## src/rtl/id_ex_stage_if.sv

```systemverilog
// Bundles the ID-side operands/controls, the MEM/WB forward sources, the hazard
// controls and the EX-side outputs of the ID/EX stage.
interface id_ex_stage_if #(
  parameter int DW = 32,
  parameter int RW = 5,
  parameter int CW = 4
);
  logic          Stall;
  logic          Flush;
  logic          ID_Valid;
  logic [CW-1:0] ID_ALUControl;
  logic [DW-1:0] ID_ReadData1;
  logic [DW-1:0] ID_ReadData2;
  logic [DW-1:0] ID_Imm;
  logic [4:0]    ID_Shamt;
  logic [RW-1:0] ID_Rs;
  logic [RW-1:0] ID_Rt;
  logic [RW-1:0] ID_Rd;
  logic          ID_ALUSrc;
  logic          ID_ShiftSrc;
  logic          ID_RegDst;
  logic          ID_RegWrite;
  logic          ID_MemRead;
  logic          ID_MemWrite;
  logic          ID_MemToReg;
  logic          MEM_RegWrite;
  logic [RW-1:0] MEM_WriteReg;
  logic [DW-1:0] MEM_ALUResult;
  logic          WB_RegWrite;
  logic [RW-1:0] WB_WriteReg;
  logic [DW-1:0] WB_WriteData;
  logic [CW-1:0] EX_ALUControl;
  logic [DW-1:0] EX_A;
  logic [DW-1:0] EX_B;
  logic [DW-1:0] EX_StoreData;
  logic [RW-1:0] EX_WriteReg;
  logic          EX_Valid;
  logic          EX_RegWrite;
  logic          EX_MemRead;
  logic          EX_MemWrite;
  logic          EX_MemToReg;
  logic          LoadUseHazard;

  modport master (
    output Stall, Flush, ID_Valid, ID_ALUControl, ID_ReadData1, ID_ReadData2,
           ID_Imm, ID_Shamt, ID_Rs, ID_Rt, ID_Rd, ID_ALUSrc, ID_ShiftSrc,
           ID_RegDst, ID_RegWrite, ID_MemRead, ID_MemWrite, ID_MemToReg,
           MEM_RegWrite, MEM_WriteReg, MEM_ALUResult,
           WB_RegWrite, WB_WriteReg, WB_WriteData,
    input  EX_ALUControl, EX_A, EX_B, EX_StoreData, EX_WriteReg, EX_Valid,
           EX_RegWrite, EX_MemRead, EX_MemWrite, EX_MemToReg, LoadUseHazard
  );

  modport slave (
    input  Stall, Flush, ID_Valid, ID_ALUControl, ID_ReadData1, ID_ReadData2,
           ID_Imm, ID_Shamt, ID_Rs, ID_Rt, ID_Rd, ID_ALUSrc, ID_ShiftSrc,
           ID_RegDst, ID_RegWrite, ID_MemRead, ID_MemWrite, ID_MemToReg,
           MEM_RegWrite, MEM_WriteReg, MEM_ALUResult,
           WB_RegWrite, WB_WriteReg, WB_WriteData,
    output EX_ALUControl, EX_A, EX_B, EX_StoreData, EX_WriteReg, EX_Valid,
           EX_RegWrite, EX_MemRead, EX_MemWrite, EX_MemToReg, LoadUseHazard
  );
endinterface

```

## src/rtl/id_ex_stage.sv

```systemverilog
// ID/EX pipeline register with MEM/WB operand forwarding into the EX-stage ALU
// and load-use hazard detection back towards ID.
module id_ex_stage #(
  parameter int DW = 32,
  parameter int RW = 5,
  parameter int CW = 4
) (
  input  logic         Clk,
  input  logic         Reset,
  id_ex_stage_if.slave bus
);

  typedef struct packed {
    logic          valid;
    logic [CW-1:0] aluc;
    logic [DW-1:0] rs_data;
    logic [DW-1:0] rt_data;
    logic [DW-1:0] imm;
    logic [4:0]    shamt;
    logic [RW-1:0] rs;
    logic [RW-1:0] rt;
    logic [RW-1:0] wreg;
    logic          alusrc;
    logic          shiftsrc;
    logic          regwrite;
    logic          memread;
    logic          memwrite;
    logic          memtoreg;
  } state_t;

  state_t        state_q;
  state_t        state_d;
  logic [DW-1:0] fwd_rs_s;
  logic [DW-1:0] fwd_rt_s;

  // MEM beats WB; register 0 and bubbles never take a forward.
  always_comb begin
    fwd_rs_s = state_q.rs_data;
    if (state_q.valid && (state_q.rs != {RW{1'b0}}) && bus.MEM_RegWrite &&
        (bus.MEM_WriteReg == state_q.rs)) begin
      fwd_rs_s = bus.MEM_ALUResult;
    end else if (state_q.valid && (state_q.rs != {RW{1'b0}}) && bus.WB_RegWrite &&
                 (bus.WB_WriteReg == state_q.rs)) begin
      fwd_rs_s = bus.WB_WriteData;
    end else begin
      fwd_rs_s = state_q.rs_data;
    end
  end

  // Same selection for the rt operand.
  always_comb begin
    fwd_rt_s = state_q.rt_data;
    if (state_q.valid && (state_q.rt != {RW{1'b0}}) && bus.MEM_RegWrite &&
        (bus.MEM_WriteReg == state_q.rt)) begin
      fwd_rt_s = bus.MEM_ALUResult;
    end else if (state_q.valid && (state_q.rt != {RW{1'b0}}) && bus.WB_RegWrite &&
                 (bus.WB_WriteReg == state_q.rt)) begin
      fwd_rt_s = bus.WB_WriteData;
    end else begin
      fwd_rt_s = state_q.rt_data;
    end
  end

  // Next state: flush to bubble, stall keeps forwarded data alive, else load from ID.
  always_comb begin
    state_d = state_q;
    if (bus.Flush) begin
      state_d = '0;
    end else if (bus.Stall) begin
      state_d.rs_data = fwd_rs_s;
      state_d.rt_data = fwd_rt_s;
    end else begin
      state_d.valid    = bus.ID_Valid;
      state_d.aluc     = bus.ID_ALUControl;
      state_d.rs_data  = bus.ID_ReadData1;
      state_d.rt_data  = bus.ID_ReadData2;
      state_d.imm      = bus.ID_Imm;
      state_d.shamt    = bus.ID_Shamt;
      state_d.rs       = bus.ID_Rs;
      state_d.rt       = bus.ID_Rt;
      state_d.wreg     = bus.ID_RegDst ? bus.ID_Rd : bus.ID_Rt;
      state_d.alusrc   = bus.ID_ALUSrc;
      state_d.shiftsrc = bus.ID_ShiftSrc;
      state_d.regwrite = bus.ID_RegWrite;
      state_d.memread  = bus.ID_MemRead;
      state_d.memwrite = bus.ID_MemWrite;
      state_d.memtoreg = bus.ID_MemToReg;
    end
  end

  // Stage register with synchronous reset to a bubble.
  always_ff @(posedge Clk) begin
    if (Reset) begin
      state_q <= '0;
    end else begin
      state_q <= state_d;
    end
  end

  assign bus.EX_ALUControl = state_q.aluc;
  assign bus.EX_A          = state_q.shiftsrc ? fwd_rt_s : fwd_rs_s;
  assign bus.EX_B          = state_q.shiftsrc ? {{(DW-5){1'b0}}, state_q.shamt}
                           : (state_q.alusrc ? state_q.imm : fwd_rt_s);
  assign bus.EX_StoreData  = fwd_rt_s;
  assign bus.EX_WriteReg   = state_q.wreg;
  assign bus.EX_Valid      = state_q.valid;
  assign bus.EX_RegWrite   = state_q.regwrite;
  assign bus.EX_MemRead    = state_q.memread;
  assign bus.EX_MemWrite   = state_q.memwrite;
  assign bus.EX_MemToReg   = state_q.memtoreg;

  assign bus.LoadUseHazard = bus.ID_Valid & state_q.valid & state_q.memread &
                             (state_q.wreg != {RW{1'b0}}) &
                             ((bus.ID_Rs == state_q.wreg) | (bus.ID_Rt == state_q.wreg));

endmodule

```

## src/flat_wrapper.sv

```systemverilog
// flat-port wrapper written by rule: the top's interface ports become plain ports
module id_ex_stage_flat 
#(
  parameter int DW = 32,
  parameter int RW = 5,
  parameter int CW = 4
)
  (Clk, Reset, bus_Stall, bus_Flush, bus_ID_Valid, bus_ID_ALUControl, bus_ID_ReadData1, bus_ID_ReadData2, bus_ID_Imm, bus_ID_Shamt, bus_ID_Rs, bus_ID_Rt, bus_ID_Rd, bus_ID_ALUSrc, bus_ID_ShiftSrc, bus_ID_RegDst, bus_ID_RegWrite, bus_ID_MemRead, bus_ID_MemWrite, bus_ID_MemToReg, bus_MEM_RegWrite, bus_MEM_WriteReg, bus_MEM_ALUResult, bus_WB_RegWrite, bus_WB_WriteReg, bus_WB_WriteData, bus_EX_ALUControl, bus_EX_A, bus_EX_B, bus_EX_StoreData, bus_EX_WriteReg, bus_EX_Valid, bus_EX_RegWrite, bus_EX_MemRead, bus_EX_MemWrite, bus_EX_MemToReg, bus_LoadUseHazard);
  id_ex_stage_if #(.DW(DW), .RW(RW), .CW(CW)) bus_i ();
  input  logic Clk;
  input  logic Reset;
  input wire logic [$bits(bus_i.Stall)-1:0] bus_Stall;
  input wire logic [$bits(bus_i.Flush)-1:0] bus_Flush;
  input wire logic [$bits(bus_i.ID_Valid)-1:0] bus_ID_Valid;
  input wire logic [$bits(bus_i.ID_ALUControl)-1:0] bus_ID_ALUControl;
  input wire logic [$bits(bus_i.ID_ReadData1)-1:0] bus_ID_ReadData1;
  input wire logic [$bits(bus_i.ID_ReadData2)-1:0] bus_ID_ReadData2;
  input wire logic [$bits(bus_i.ID_Imm)-1:0] bus_ID_Imm;
  input wire logic [$bits(bus_i.ID_Shamt)-1:0] bus_ID_Shamt;
  input wire logic [$bits(bus_i.ID_Rs)-1:0] bus_ID_Rs;
  input wire logic [$bits(bus_i.ID_Rt)-1:0] bus_ID_Rt;
  input wire logic [$bits(bus_i.ID_Rd)-1:0] bus_ID_Rd;
  input wire logic [$bits(bus_i.ID_ALUSrc)-1:0] bus_ID_ALUSrc;
  input wire logic [$bits(bus_i.ID_ShiftSrc)-1:0] bus_ID_ShiftSrc;
  input wire logic [$bits(bus_i.ID_RegDst)-1:0] bus_ID_RegDst;
  input wire logic [$bits(bus_i.ID_RegWrite)-1:0] bus_ID_RegWrite;
  input wire logic [$bits(bus_i.ID_MemRead)-1:0] bus_ID_MemRead;
  input wire logic [$bits(bus_i.ID_MemWrite)-1:0] bus_ID_MemWrite;
  input wire logic [$bits(bus_i.ID_MemToReg)-1:0] bus_ID_MemToReg;
  input wire logic [$bits(bus_i.MEM_RegWrite)-1:0] bus_MEM_RegWrite;
  input wire logic [$bits(bus_i.MEM_WriteReg)-1:0] bus_MEM_WriteReg;
  input wire logic [$bits(bus_i.MEM_ALUResult)-1:0] bus_MEM_ALUResult;
  input wire logic [$bits(bus_i.WB_RegWrite)-1:0] bus_WB_RegWrite;
  input wire logic [$bits(bus_i.WB_WriteReg)-1:0] bus_WB_WriteReg;
  input wire logic [$bits(bus_i.WB_WriteData)-1:0] bus_WB_WriteData;
  output wire logic [$bits(bus_i.EX_ALUControl)-1:0] bus_EX_ALUControl;
  output wire logic [$bits(bus_i.EX_A)-1:0] bus_EX_A;
  output wire logic [$bits(bus_i.EX_B)-1:0] bus_EX_B;
  output wire logic [$bits(bus_i.EX_StoreData)-1:0] bus_EX_StoreData;
  output wire logic [$bits(bus_i.EX_WriteReg)-1:0] bus_EX_WriteReg;
  output wire logic [$bits(bus_i.EX_Valid)-1:0] bus_EX_Valid;
  output wire logic [$bits(bus_i.EX_RegWrite)-1:0] bus_EX_RegWrite;
  output wire logic [$bits(bus_i.EX_MemRead)-1:0] bus_EX_MemRead;
  output wire logic [$bits(bus_i.EX_MemWrite)-1:0] bus_EX_MemWrite;
  output wire logic [$bits(bus_i.EX_MemToReg)-1:0] bus_EX_MemToReg;
  output wire logic [$bits(bus_i.LoadUseHazard)-1:0] bus_LoadUseHazard;
  assign bus_i.Stall = bus_Stall;
  assign bus_i.Flush = bus_Flush;
  assign bus_i.ID_Valid = bus_ID_Valid;
  assign bus_i.ID_ALUControl = bus_ID_ALUControl;
  assign bus_i.ID_ReadData1 = bus_ID_ReadData1;
  assign bus_i.ID_ReadData2 = bus_ID_ReadData2;
  assign bus_i.ID_Imm = bus_ID_Imm;
  assign bus_i.ID_Shamt = bus_ID_Shamt;
  assign bus_i.ID_Rs = bus_ID_Rs;
  assign bus_i.ID_Rt = bus_ID_Rt;
  assign bus_i.ID_Rd = bus_ID_Rd;
  assign bus_i.ID_ALUSrc = bus_ID_ALUSrc;
  assign bus_i.ID_ShiftSrc = bus_ID_ShiftSrc;
  assign bus_i.ID_RegDst = bus_ID_RegDst;
  assign bus_i.ID_RegWrite = bus_ID_RegWrite;
  assign bus_i.ID_MemRead = bus_ID_MemRead;
  assign bus_i.ID_MemWrite = bus_ID_MemWrite;
  assign bus_i.ID_MemToReg = bus_ID_MemToReg;
  assign bus_i.MEM_RegWrite = bus_MEM_RegWrite;
  assign bus_i.MEM_WriteReg = bus_MEM_WriteReg;
  assign bus_i.MEM_ALUResult = bus_MEM_ALUResult;
  assign bus_i.WB_RegWrite = bus_WB_RegWrite;
  assign bus_i.WB_WriteReg = bus_WB_WriteReg;
  assign bus_i.WB_WriteData = bus_WB_WriteData;
  assign bus_EX_ALUControl = bus_i.EX_ALUControl;
  assign bus_EX_A = bus_i.EX_A;
  assign bus_EX_B = bus_i.EX_B;
  assign bus_EX_StoreData = bus_i.EX_StoreData;
  assign bus_EX_WriteReg = bus_i.EX_WriteReg;
  assign bus_EX_Valid = bus_i.EX_Valid;
  assign bus_EX_RegWrite = bus_i.EX_RegWrite;
  assign bus_EX_MemRead = bus_i.EX_MemRead;
  assign bus_EX_MemWrite = bus_i.EX_MemWrite;
  assign bus_EX_MemToReg = bus_i.EX_MemToReg;
  assign bus_LoadUseHazard = bus_i.LoadUseHazard;
  id_ex_stage #(.DW(DW), .RW(RW), .CW(CW)) u_core (.Clk(Clk), .Reset(Reset), .bus(bus_i));
endmodule
```

## config.mk

```make
export PLATFORM = asap7
export DESIGN_NAME = id_ex_stage_flat
export DESIGN_NICKNAME = d
export VERILOG_FILES = /design/src/rtl/id_ex_stage_if.sv /design/src/rtl/id_ex_stage.sv /design/src/flat_wrapper.sv
export SDC_FILE = /design/constraint.sdc
export NUM_CORES = 1
export LEC_CHECK = 0
export CAP_MARGIN = 20
export CORE_MARGIN = 1.2
export CORE_UTILIZATION = 65
export CORNER = TC
export CTS_CLUSTER_DIAMETER = 8
export CTS_CLUSTER_SIZE = 40
export DETAILED_ROUTE_END_ITERATION = 8
export DONT_BUFFER_PORTS = 1
export GPL_ROUTABILITY_DRIVEN = 0
export PLACE_DENSITY = 0.84
export SYNTH_ARGS = -nofsm -noshare
export SYNTH_HDL_FRONTEND = slang
export SYNTH_SLANG_ARGS = --single-unit
```

## constraint.sdc

```tcl
# times in ps, capacitances in fF
create_clock -name Clk -period 760 [get_ports Clk]
set_clock_uncertainty 5 [all_clocks]
set_input_delay 114 -clock Clk [delete_from_list [all_inputs] [get_ports Clk]]
set_output_delay 114 -clock Clk [all_outputs]
set_load 0.5 [all_outputs]
```

Yosys cells after proc, flatten, opt, wreduce, memory -nomap -nowiden
Index checks and enable logic that the tools add are counted.
{"block": "classes", "mux": 9, "n_bitwise": 5, "reduce_logical": 14, "n_eq_ne": 6}
{"op": "two-way mux 32 bit", "count": 7}
{"op": "two-way mux 64 bit", "count": 1}
{"op": "equality test 5 bit", "count": 6}
{"op": "nonzero test 5 bit", "count": 3}
{"op": "logical AND 1 bit", "count": 10}
{"op": "two-way mux 5 bit", "count": 1}
{"op": "bitwise AND 1 bit", "count": 4}
{"op": "OR reduction 2 bit", "count": 1}
{"op": "bitwise OR 1 bit", "count": 1}
{"block": "word_totals", "elab_cells": 49, "ff_bits": 127}

Depth between registers and ports, before layout
Gate-level depths: netlist (run 1).
{"block": "depth", "word_depth": 8, "depth_mapped": 8, "mapped_depth_nobuf": 5}

Least setup slack after synthesis (run 1)
OpenSTA, ideal clock, no wires.
{"block": "synth_timing", "path_kind": "in2out", "startpoint": "in bus_MEM_WriteReg[4]", "endpoint": "out bus_EX_A[10]", "path_slack_ps": 309.0, "t_arrival_ps": 332.0, "required_time_ps": 641.0, "path_stages": 6, "path_buffers": 1, "path_cell_list": "XNOR2x2 OR5x1 NOR2x1 BUFx2 AO211x2 AO32x1"}
{"block": "synth_between", "elab_chain_len": 4}
{"item": "start, declared", "line_no": "flat_wrapper.sv:31", "source": "input wire logic [$bits(bus_i.MEM_WriteReg)-1:0] bus_MEM_WriteReg;"}
{"item": "equality test 5 bit (on tied branches)", "line_no": "id_ex_stage.sv:40, id_ex_stage.sv:54"}
{"item": "logical AND 1 bit (on tied branches)", "line_no": "id_ex_stage.sv:39, id_ex_stage.sv:53"}
{"item": "two-way mux 32 bit (on tied branches)", "line_no": "id_ex_stage.sv:39, id_ex_stage.sv:53"}
{"item": "two-way mux 32 bit (*)", "line_no": "id_ex_stage.sv:101", "source": "assign bus.EX_A = state_q.shiftsrc ? fwd_rt_s : fwd_rs_s;"}
{"item": "end, declared", "line_no": "flat_wrapper.sv:37", "source": "output wire logic [$bits(bus_i.EX_A)-1:0] bus_EX_A;"}
Every way passes the cells marked *; elsewhere a longest branch is shown, timed or not.

Final worst setup path (run 1)
{"block": "layout_timing", "startpoint": "reg u_core.state_q[11] (netlist name)", "endpoint": "out bus_EX_B[15]"}
{"block": "layout_between", "elab_chain_len": 8}
{"item": "start, declared", "line_no": "id_ex_stage.sv:31", "source": "state_t state_q;"}
{"item": "start signal, assigned", "line_no": "id_ex_stage.sv:96", "source": "state_q <= state_d;"}
{"item": "nonzero test 5 bit", "line_no": "id_ex_stage.sv:53, id_ex_stage.sv:56"}
{"item": "logical AND 1 bit", "line_no": "id_ex_stage.sv:53, id_ex_stage.sv:56"}
{"item": "logical AND 1 bit (2 in series)", "line_no": "id_ex_stage.sv:56", "source": "end else if (state_q.valid && (state_q.rt != {RW{1'b0}}) && bus.WB_RegWrite &&"}
{"item": "two-way mux 32 bit", "line_no": "id_ex_stage.sv:56"}
{"item": "two-way mux 32 bit (*)", "line_no": "id_ex_stage.sv:53", "source": "if (state_q.valid && (state_q.rt != {RW{1'b0}}) && bus.MEM_RegWrite &&"}
{"item": "two-way mux 32 bit (*)", "line_no": "id_ex_stage.sv:103", "source": ": (state_q.alusrc ? state_q.imm : fwd_rt_s);"}
{"item": "two-way mux 32 bit (*)", "line_no": "id_ex_stage.sv:102", "source": "assign bus.EX_B = state_q.shiftsrc ? {{(DW-5){1'b0}}, state_q.shamt}"}
{"item": "end, declared", "line_no": "flat_wrapper.sv:38", "source": "output wire logic [$bits(bus_i.EX_B)-1:0] bus_EX_B;"}
Marks and branches as above.

==> flow_summary.toml, run 1 <==
[yosys]
yosys.area_share.xor_xnor_pct = 3.26
yosys_register_bits = 127
synth_nets = 1215
synth_top_area_cell = "DFFHQNx1"
synth_fa_ha_area_share_pct = 0
synth_cells = 1007
synth_area_leaders = "DFFHQNx1, AO211x2, AO32x1, OA21x2, OA211x2"
ys_warn_count = 1
synth_comb_area_leader = "compound AO/OA/AOI/OAI gates"
ys_seq_area_share_pct = 28.9
synth-simple-area-share_pct = 15.5
synth-compound-area-share_pct = 42.5
synth.distinct_cells = 29
syn_area_sq_um = 128
synth_top_area_share_pct = 28.9
avgSynthCellArea_sq_um = 0.127

[floorplanning]
dieArea_sq_um = 270
num_rows = 51
dieWidth_um = 16.4
start_util_pct = 66.6
fp.dieH_um = 16.4
ioPinCount = 319
fp.coreArea_sq_um = 193

[critical_path]
rr_endpoint = "u_core.state_q[73]"
crit_chain = "AND5x1 > OR5x1 > NOR3x1 > BUFx3 > AO211x2 > AO32x1"
cp_slowest_stage_delay_ps = 112
end_kind = "output port"
critical_path_class = "reg2out"
cp.required_ps = 641
worstReg2RegStart = "u_core.state_q[11]"
worstPathMaxFanout = 24
worstPathArrival_ps = 500
r2r_slack_ps = 324
worstSetupStartpointType = "register"
slowest_stage = "NOR3x1"
r2r_cells = 6

[cells_and_area]
syn2layout_area_growth_pct = 1.07
nets = 1140
fin_util_pct = 67.3
final_common_cell = "DFFHQNx1"
n_antenna_cell = 0
finalNonFillerCells = 1047
num-fill-cells = 1029
final_cell_mix = "DFFHQNx1, AO32x1, OA21x2, INVx1, AO21x1"
drive_above_1_share_pct = 42.2

[flow_run]
cap_viol_max_count = 0

[run_status]
status = "complete, no violations"

[min_path]
hold_depth = 1
hold_path.class = "in2reg"
hold_start = "bus_ID_ReadData2[8]"
whs_endpoint = "u_core.state_q[66]"

[detailed_routing]
routed-via-count = 9998
wire_per_inst_um = 3.21
wl_m4_um = 627
dr_wl_m3_um = 1460
wirelength_um = 3360
firstDrtPassIters = 4
drt_iter0_drc = 217
detail-route-antenna-nets = 0
drcViolationCount = 0
wl_m2_um = 1030
drt-vias-per-instance = 9.55

[sta]
max-slew-margin-rel_pct = 19.7
timing.fmax_ghz = 1.62
hold_viol_final = 0
timing.final.crit_share_pct = 81.5
grt_setup_unrepaired = "no"
final.setup.tns_ps = 0
setup_violations = 0
drv_slew = 0
worst_slew_pin_slew_ps = 257
finalCriticalPeriod_ps = 619

[clock_network]
cts_tree = "done"
cts_resized = 0
clk_pin_slew_worst_paths_ps = 16
hold_buffers = 0
clk_latency_ps = 84
cts_root_buffer = "BUFx4"
cts_htree_levels = 4
numCtsBuffers = 17
postCtsSetupBuffers = 0
tritoncts_num_sinks = 127
clk_path_buf_depth = 2

[power]
powerDensity_mw_per_mm2 = 3910
design_power_total_w = 0.000507
power.leakage_nw = 120
irDropWorstVdd_uv = 1910

[global_route]
grt_max_degree = 142
groute.usage.overall_pct = 14.4
gr-total-overflow = 0
grt_pass1_wl_um = 4870
grt_pass1_vias = 8886

[place]
place_inst = 1015
io_buffer_count = 0
dpl.hpwl_um = 2270
cells in the mapped netlist:
| cell type | instances |
|---|---|
| DFFHQNx1 | 127 |
| OA21x2 | 101 |
| AND5x1 | 3 |
| AND3x1 | 32 |
| XOR2x2 | 4 |
| BUFx3 | 3 |
| AO32x1 | 123 |
| OR4x1 | 2 |
| AO211x2 | 64 |
| OA211x2 | 63 |
| NOR2x2 | 2 |
| OR2x2 | 52 |
| XNOR2x2 | 21 |
| AND2x2 | 46 |
| NAND2x1 | 47 |
| BUFx12f | 3 |
| AOI21x1 | 1 |
| BUFx2 | 97 |
| AO21x1 | 76 |
| OAI21x1 | 1 |
| OR3x1 | 2 |
| INVx1 | 93 |
| BUFx4f | 1 |
| XNOR2x1 | 1 |
| NOR2x1 | 26 |
| NOR3x1 | 1 |
| BUFx6f | 2 |
| OR5x1 | 8 |
| OAI22x1 | 5 |
state kept, by name (all words and copies together), names as in the netlist:
register                  flops
u_core.bus.EX_ALUControl      4
u_core.bus.EX_MemRead         1
u_core.bus.EX_MemToReg        1
u_core.bus.EX_MemWrite        1
u_core.bus.EX_RegWrite        1
u_core.bus.EX_Valid           1
u_core.bus.EX_WriteReg        5
u_core.state_q              113
report_power, final:
group          switching [W]  internal [W]
combinational      0.0000271     0.0000339
clock              0.0000843      0.000149
sequential        0.00000482      0.000208
total               0.000116      0.000390
metrics by stage:
step | worst slack (ps) | hold WS [ps] | area, sq um
after CTS | 143 | 24.2 | 130
after floorplan | 309 | 68.4 | 128
after detailed placement | 215 | 70.0 | 124
after global routing | 124 | 22.1 | 130
final | 141 | 27.6 | 130
after global placement | 219 | 69.7 | 124
final cells by class:
cell class / count / area, sq um / area share, %
inverters: 93 / 4.08 / 3.15
repair buffers: 12 / 1.11 / 0.855
flip-flops and latches: 127 / 37.0 / 28.6
clock buffers: 27 / 5.39 / 4.16
multi-input cells: 681 / 78.6 / 60.6
clock inverters: 5 / 0.394 / 0.304
well taps: 102 / 2.97 / 2.29
how the worst max path moves through the flow:
stage,from,slack (ps),end,cells past startpoint
detailed placement,bus_WB_WriteReg[2],215,bus_EX_B[15],6
finish,u_core.state_q[11],141,bus_EX_B[15],6
CTS,u_core.state_q[11],143,bus_EX_B[15],6
floorplan,bus_MEM_WriteReg[4],309,bus_EX_A[10],6
global placement,bus_WB_WriteReg[2],219,bus_EX_B[15],6
global route,u_core.state_q[11],124,bus_EX_B[15],6
cell families (layout without fill, tap and decap cells):
group,Yosys count,count (layout)
buffers and inverters,199,137
and+or+nand+nor,221,221
AOI/OAI and AO/OA,434,434
xor gates and xnor gates,26,26
DFF,127,127
worst max-delay path, delay by kind of cell, from the launching register on:
kind | cells | cell delay (ps)
AND/OR/NAND/NOR | 3 | 204
buffers and inverters | 1 | 61
AO/OA/AOI/OAI | 2 | 65
flip-flops | 1 | 79
per-layer routing:
layer / part of all wire, % / vias to the layer above / GRT usage [%]
M4: 19 / 204 / 8.85
M2: 31 / 5246 / 29.1
M7: 0 / - / 0
M6: 0 / 0 / 0
M3: 44 / 983 / 27.2
M5: 7.2 / 0 / 5.90
M1: - / 3565 / -
No activity file was read; power rests on OpenSTA's default activity.
==> run 2, diff against run 1 <==
CORE_UTILIZATION = 58   (was 65)
PLACE_DENSITY = 0.79   (was 0.84)
clock period = 558 ps   (was 760 ps; I/O delays follow)
==> run 2 against run 1 <==
Clock-buffer cell count shrank 3. Flip-flop and latch count is the same. Register-to-register slack got worse by 170 ps. Critical path type unchanged.
==> flow_summary.toml, run 2 (same netlist as run 1, synthesis figures left out) <==
[run_status]
status = "complete, no violations"

[global_route]
gr-total-overflow = 0
grt_max_degree = 142
top_usage_layer = "M2"
m2_usage_pct = 29.0
groute.usage.overall_pct = 13.8
grtUsagem4_pct = 7.61
grt_pass1_wl_um = 5210
use_m3_pct = 25.6
grt_pass1_vias = 9101

[place]
dpl.hpwl_um = 2430
post_dp_cell_area_sq_um = 124
io_buffer_count = 0

[detailed_routing]
firstDrtPassIters = 6
drcViolationCount = 0
drt-vias-per-instance = 9.36
detail-route-antenna-nets = 0
wl_m4_um = 589
routed-via-count = 10200
wirelength_um = 3560
dr_wl_m3_um = 1560
wire_per_inst_um = 3.27
drt_iter0_drc = 284
wl_m2_um = 1160

[sta]
max-slew-margin-rel_pct = 28.0
timing.fmax_ghz = 1.91
drv_slew = 0
timing.final.crit_share_pct = 94.0
finalCriticalPeriod_ps = 525
final.setup.tns_ps = 0
worst_slew_pin_slew_ps = 230
setup_violations = 0
grt_setup_unrepaired = "no"
hold_viol_final = 0

[clock_network]
cts_root_buffer = "BUFx4"
hold_buffers = 32
clk_latency_ps = 84
numCtsBuffers = 17
tritoncts_num_sinks = 127
clk_path_buf_depth = 2
postCtsSetupBuffers = 0
cts_tree = "done"
cts_resized = 0
clk_pin_slew_worst_paths_ps = 16
cts_htree_levels = 4

[critical_path]
cp.required_ps = 469
end_kind = "output port"
r2r_slack_ps = 157
worstSetupStartpointType = "register"
worstPathMaxFanout = 32
critical_path_class = "reg2out"
worstPathArrival_ps = 436

[floorplanning]
fp.dieH_um = 17.3
ioPinCount = 319
fp.coreArea_sq_um = 216
start_util_pct = 59.4
dieArea_sq_um = 298
num_rows = 54
dieWidth_um = 17.3

[cells_and_area]
multi_input_area_sq_um = 78.6
syn2layout_area_growth_pct = 3.40
final_common_cell = "DFFHQNx1"
fin_util_pct = 61.5
nets = 1176
drive_above_1_share_pct = 44.3
regArea_sq_um = 37.0
largest_reg_flops = 113
final_cell_area_sq_um = 133
top_register = "u_core.state_q"
n_antenna_cell = 0
final_cell_mix = "DFFHQNx1, AO32x1, OA21x2, INVx1, AO21x1"
num-fill-cells = 1082

[power]
powerDensity_mw_per_mm2 = 5280
irDropWorstVdd_uv = 2520
power.leakage_nw = 123

[min_path]
hold_path.class = "in2reg"

[flow_run]
cap_viol_max_count = 0
run 2: critical path: stages, from the launching register on:
cell and delay [ps]:
DFFHQNx1 79, XNOR2x1 32, OR5x1 57, NOR2x2 83, AO211x2 58, AO32x1 28
run 2: routing by layer:
| layer | vias to the layer above | part of all wire [%] |
|---|---|---|
| M7 | - | 0 |
| M6 | 0 | 0 |
| M5 | 0 | 7.3 |
| M4 | 210 | 17 |
| M3 | 990 | 44 |
| M2 | 5358 | 32 |
| M1 | 3637 | - |
run 2: final timing paths:
path	start	endpoint	depth (start not counted)
worst max-delay path	u_core.state_q[11]	bus_EX_B[16]	5
worst min-delay path	bus_ID_Rt[1]	u_core.state_q[12]	1
worst max register to register	u_core.state_q[16]	u_core.state_q[90]	5
worst min register to register	u_core.state_q[32]	u_core.state_q[32]	2
run 2: cell type report:
class | count | share of cell area (%)
clock buffer | 24 | 3.91
clock inverter | 8 | 0.550
sequential | 127 | 27.9
inverter | 93 | 3.08
timing repair buffer | 48 | 2.86
tap | 108 | 2.38
multi-input combinational | 681 | 59.3
run 2: per-stage QoR:
stage / power (W) / cells / hold WS [ps] / setup slack [ps]
6_report: 0.000701 / 1089 / 9.34 / 33.3
5_1_grt: 0.000713 / 1089 / 4.51 / 23.5
4_1_cts: 0.000700 / 1089 / 7.36 / 34.8
3_5_place_dp: 0.000380 / 1025 / 70.3 / 120
3_3_place_gp: 0.000379 / 1025 / 70.7 / 120
2_1_floorplan: 0.000380 / 1007 / 68.4 / 168
run 2: power by group:
part            total, W  internal (W)  switching, W
Sequential      0.000290      0.000282    0.00000752
Clock           0.000324      0.000202      0.000122
Combinational  0.0000864     0.0000491     0.0000373
Total           0.000701      0.000533      0.000167
==> run 3, diff against run 2 <==
CORE_UTILIZATION = 40   (was 58)
GPL_ROUTABILITY_DRIVEN = unset   (was 0)
PLACE_DENSITY = unset   (was 0.79)
==> run 3 against run 2 <==
Sequential power hardly changed. Critical endpoint is now bus_EX_B[15]. Register-to-register slack worse by 9 ps. Global-route usage is 2.8 points lower. Clock power is 13% lower. Via count is 0.36% lower. Worst hold slack worse by 1.8 ps. Combinational power is 7.3% higher.
==> flow_summary.toml, run 3 (same netlist as run 1, synthesis figures left out) <==
[sta]
timing.fmax_ghz = 1.90
setup_violations = 0
hold_viol_final = 0
finalCriticalPeriod_ps = 526
final.setup.tns_ps = 0
timing.final.crit_share_pct = 94.3
grt_setup_unrepaired = "no"
drv_slew = 0
setup_slack_ps = 31.8
worst_slew_pin_slew_ps = 291
max-slew-margin-rel_pct = 9.21

[cells_and_area]
drive_above_1_share_pct = 44.2
largest_reg_flops = 113
syn2layout_area_growth_pct = 4.23
final_cell_mix = "DFFHQNx1, AO32x1, OA21x2, INVx1, AO21x1"
final_common_cell = "DFFHQNx1"
top_register = "u_core.state_q"
nets = 1174
n_antenna_cell = 0

[floorplanning]
num_rows = 65
dieArea_sq_um = 412
start_util_pct = 41.0
ioPinCount = 319
fp.dieH_um = 20.3
fp.coreArea_sq_um = 313
dieWidth_um = 20.3

[detailed_routing]
wire_per_inst_um = 3.56
routed-via-count = 10200
drcViolationCount = 0
drt-vias-per-instance = 9.16
drt_iter0_drc = 276
wl_m4_um = 560
detail-route-antenna-nets = 0
firstDrtPassIters = 4
wl_m2_um = 1470
wirelength_um = 3950
top_layer = "M5"
dr_wl_m3_um = 1590

[run_status]
status = "complete, no violations"

[power]
powerDensity_mw_per_mm2 = 4970
power.leakage_nw = 122
irDropWorstVdd_uv = 1780
design_power_total_w = 0.000664

[critical_path]
worstSetupStartpointType = "register"
worstPathArrival_ps = 438
critical_path_class = "reg2out"
end_kind = "output port"
r2r_slack_ps = 148
worstPathMaxFanout = 32
cp.required_ps = 469

[clock_network]
cts_tree = "done"
clk_path_buf_depth = 2
cts_root_buffer = "BUFx4"
cts_htree_levels = 4
cts_resized = 0
clk_latency_ps = 85
tritoncts_num_sinks = 127
clk_pin_slew_worst_paths_ps = 17
numCtsBuffers = 17

[global_route]
grt_pass1_wl_um = 5550
gr-total-overflow = 0
groute.usage.overall_pct = 11.1
grt_pass1_vias = 8755
grt_max_degree = 142

[min_path]
hold_path.class = "in2reg"

[place]
post-place-ws_ps = 118
dpl.hpwl_um = 2740
io_buffer_count = 0
gp_congestion = 0.596

[flow_run]
cap_viol_max_count = 0
==> run 3: cell count changes in the layout (fill, tap and decap cells not counted), sizes merged <==
| cell | delta |
|---|---|
| BUF | -8 |
| CKINVDC | +5 |
| INV | +1 |
==> run 3: routing by layer <==
layer | track usage, % | vias to the layer above
M5 | 5.17 | 0
M7 | 0 | -
M4 | 6.00 | 245
M6 | 0 | 0
M1 | - | 3634
M3 | 18.6 | 903
M2 | 25.0 | 5376
==> run 3: per-stage QoR <==
| stage | hold slack, ps | utilization (%) | cells | area, sq um |
|---|---|---|---|---|
| 2_1_floorplan | 68.4 | - | 1007 | 128 |
| 3_3_place_gp | 71.1 | 39.9 | 1044 | 125 |
| 3_5_place_dp | 70.2 | 39.9 | 1044 | 125 |
| 4_1_cts | 2.97 | 42.6 | 1108 | 133 |
| 5_1_grt | 0.935 | 42.7 | 1109 | 134 |
| 6_report | 7.50 | 42.7 | 1109 | 134 |
==> run 3: cell type report <==
cell class / instances / area, sq um
Clock inverter: 14 / 2.57
Multi-Input combinational cell: 681 / 78.6
Inverter: 93 / 4.08
Fill cell: 1507 / 179
Clock buffer: 18 / 3.48
Tap cell: 130 / 3.79
Sequential cell: 127 / 37.0
Timing Repair Buffer: 46 / 4.08
==> run 3: power by group <==
group / total [W] / switching (W) / leakage [nW] / internal, W
registers: 0.000289 / 0.00000741 / 28.3 / 0.000282
logic: 0.0000927 / 0.0000422 / 86.8 / 0.0000504
clock network: 0.000282 / 0.000137 / 7.07 / 0.000145
==> run 3: final timing paths <==
| check | end | cells past startpoint | start |
|---|---|---|---|
| worst min register to register | u_core.state_q[36] | 2 | u_core.state_q[36] |
| worst min-delay path | u_core.state_q[21] | 1 | bus_ID_Shamt[0] |
| worst max register to register | u_core.state_q[119] | 5 | u_core.state_q[20] |
| worst max-delay path | bus_EX_B[15] | 5 | u_core.state_q[13] |
==> run 3: repair_timing <==
action,4_1_cts,5_1_grt
setup buffers,0,0
hold buffers,32,0
hold endpoints to repair,32,0
==> run 3: worst max-delay path, stage by stage (launching register included) <==
cell	delay, ps
DFFHQNx1	70
XNOR2x2	43
OR5x1	57
NOR2x2	80
AO211x2	58
AO32x1	28
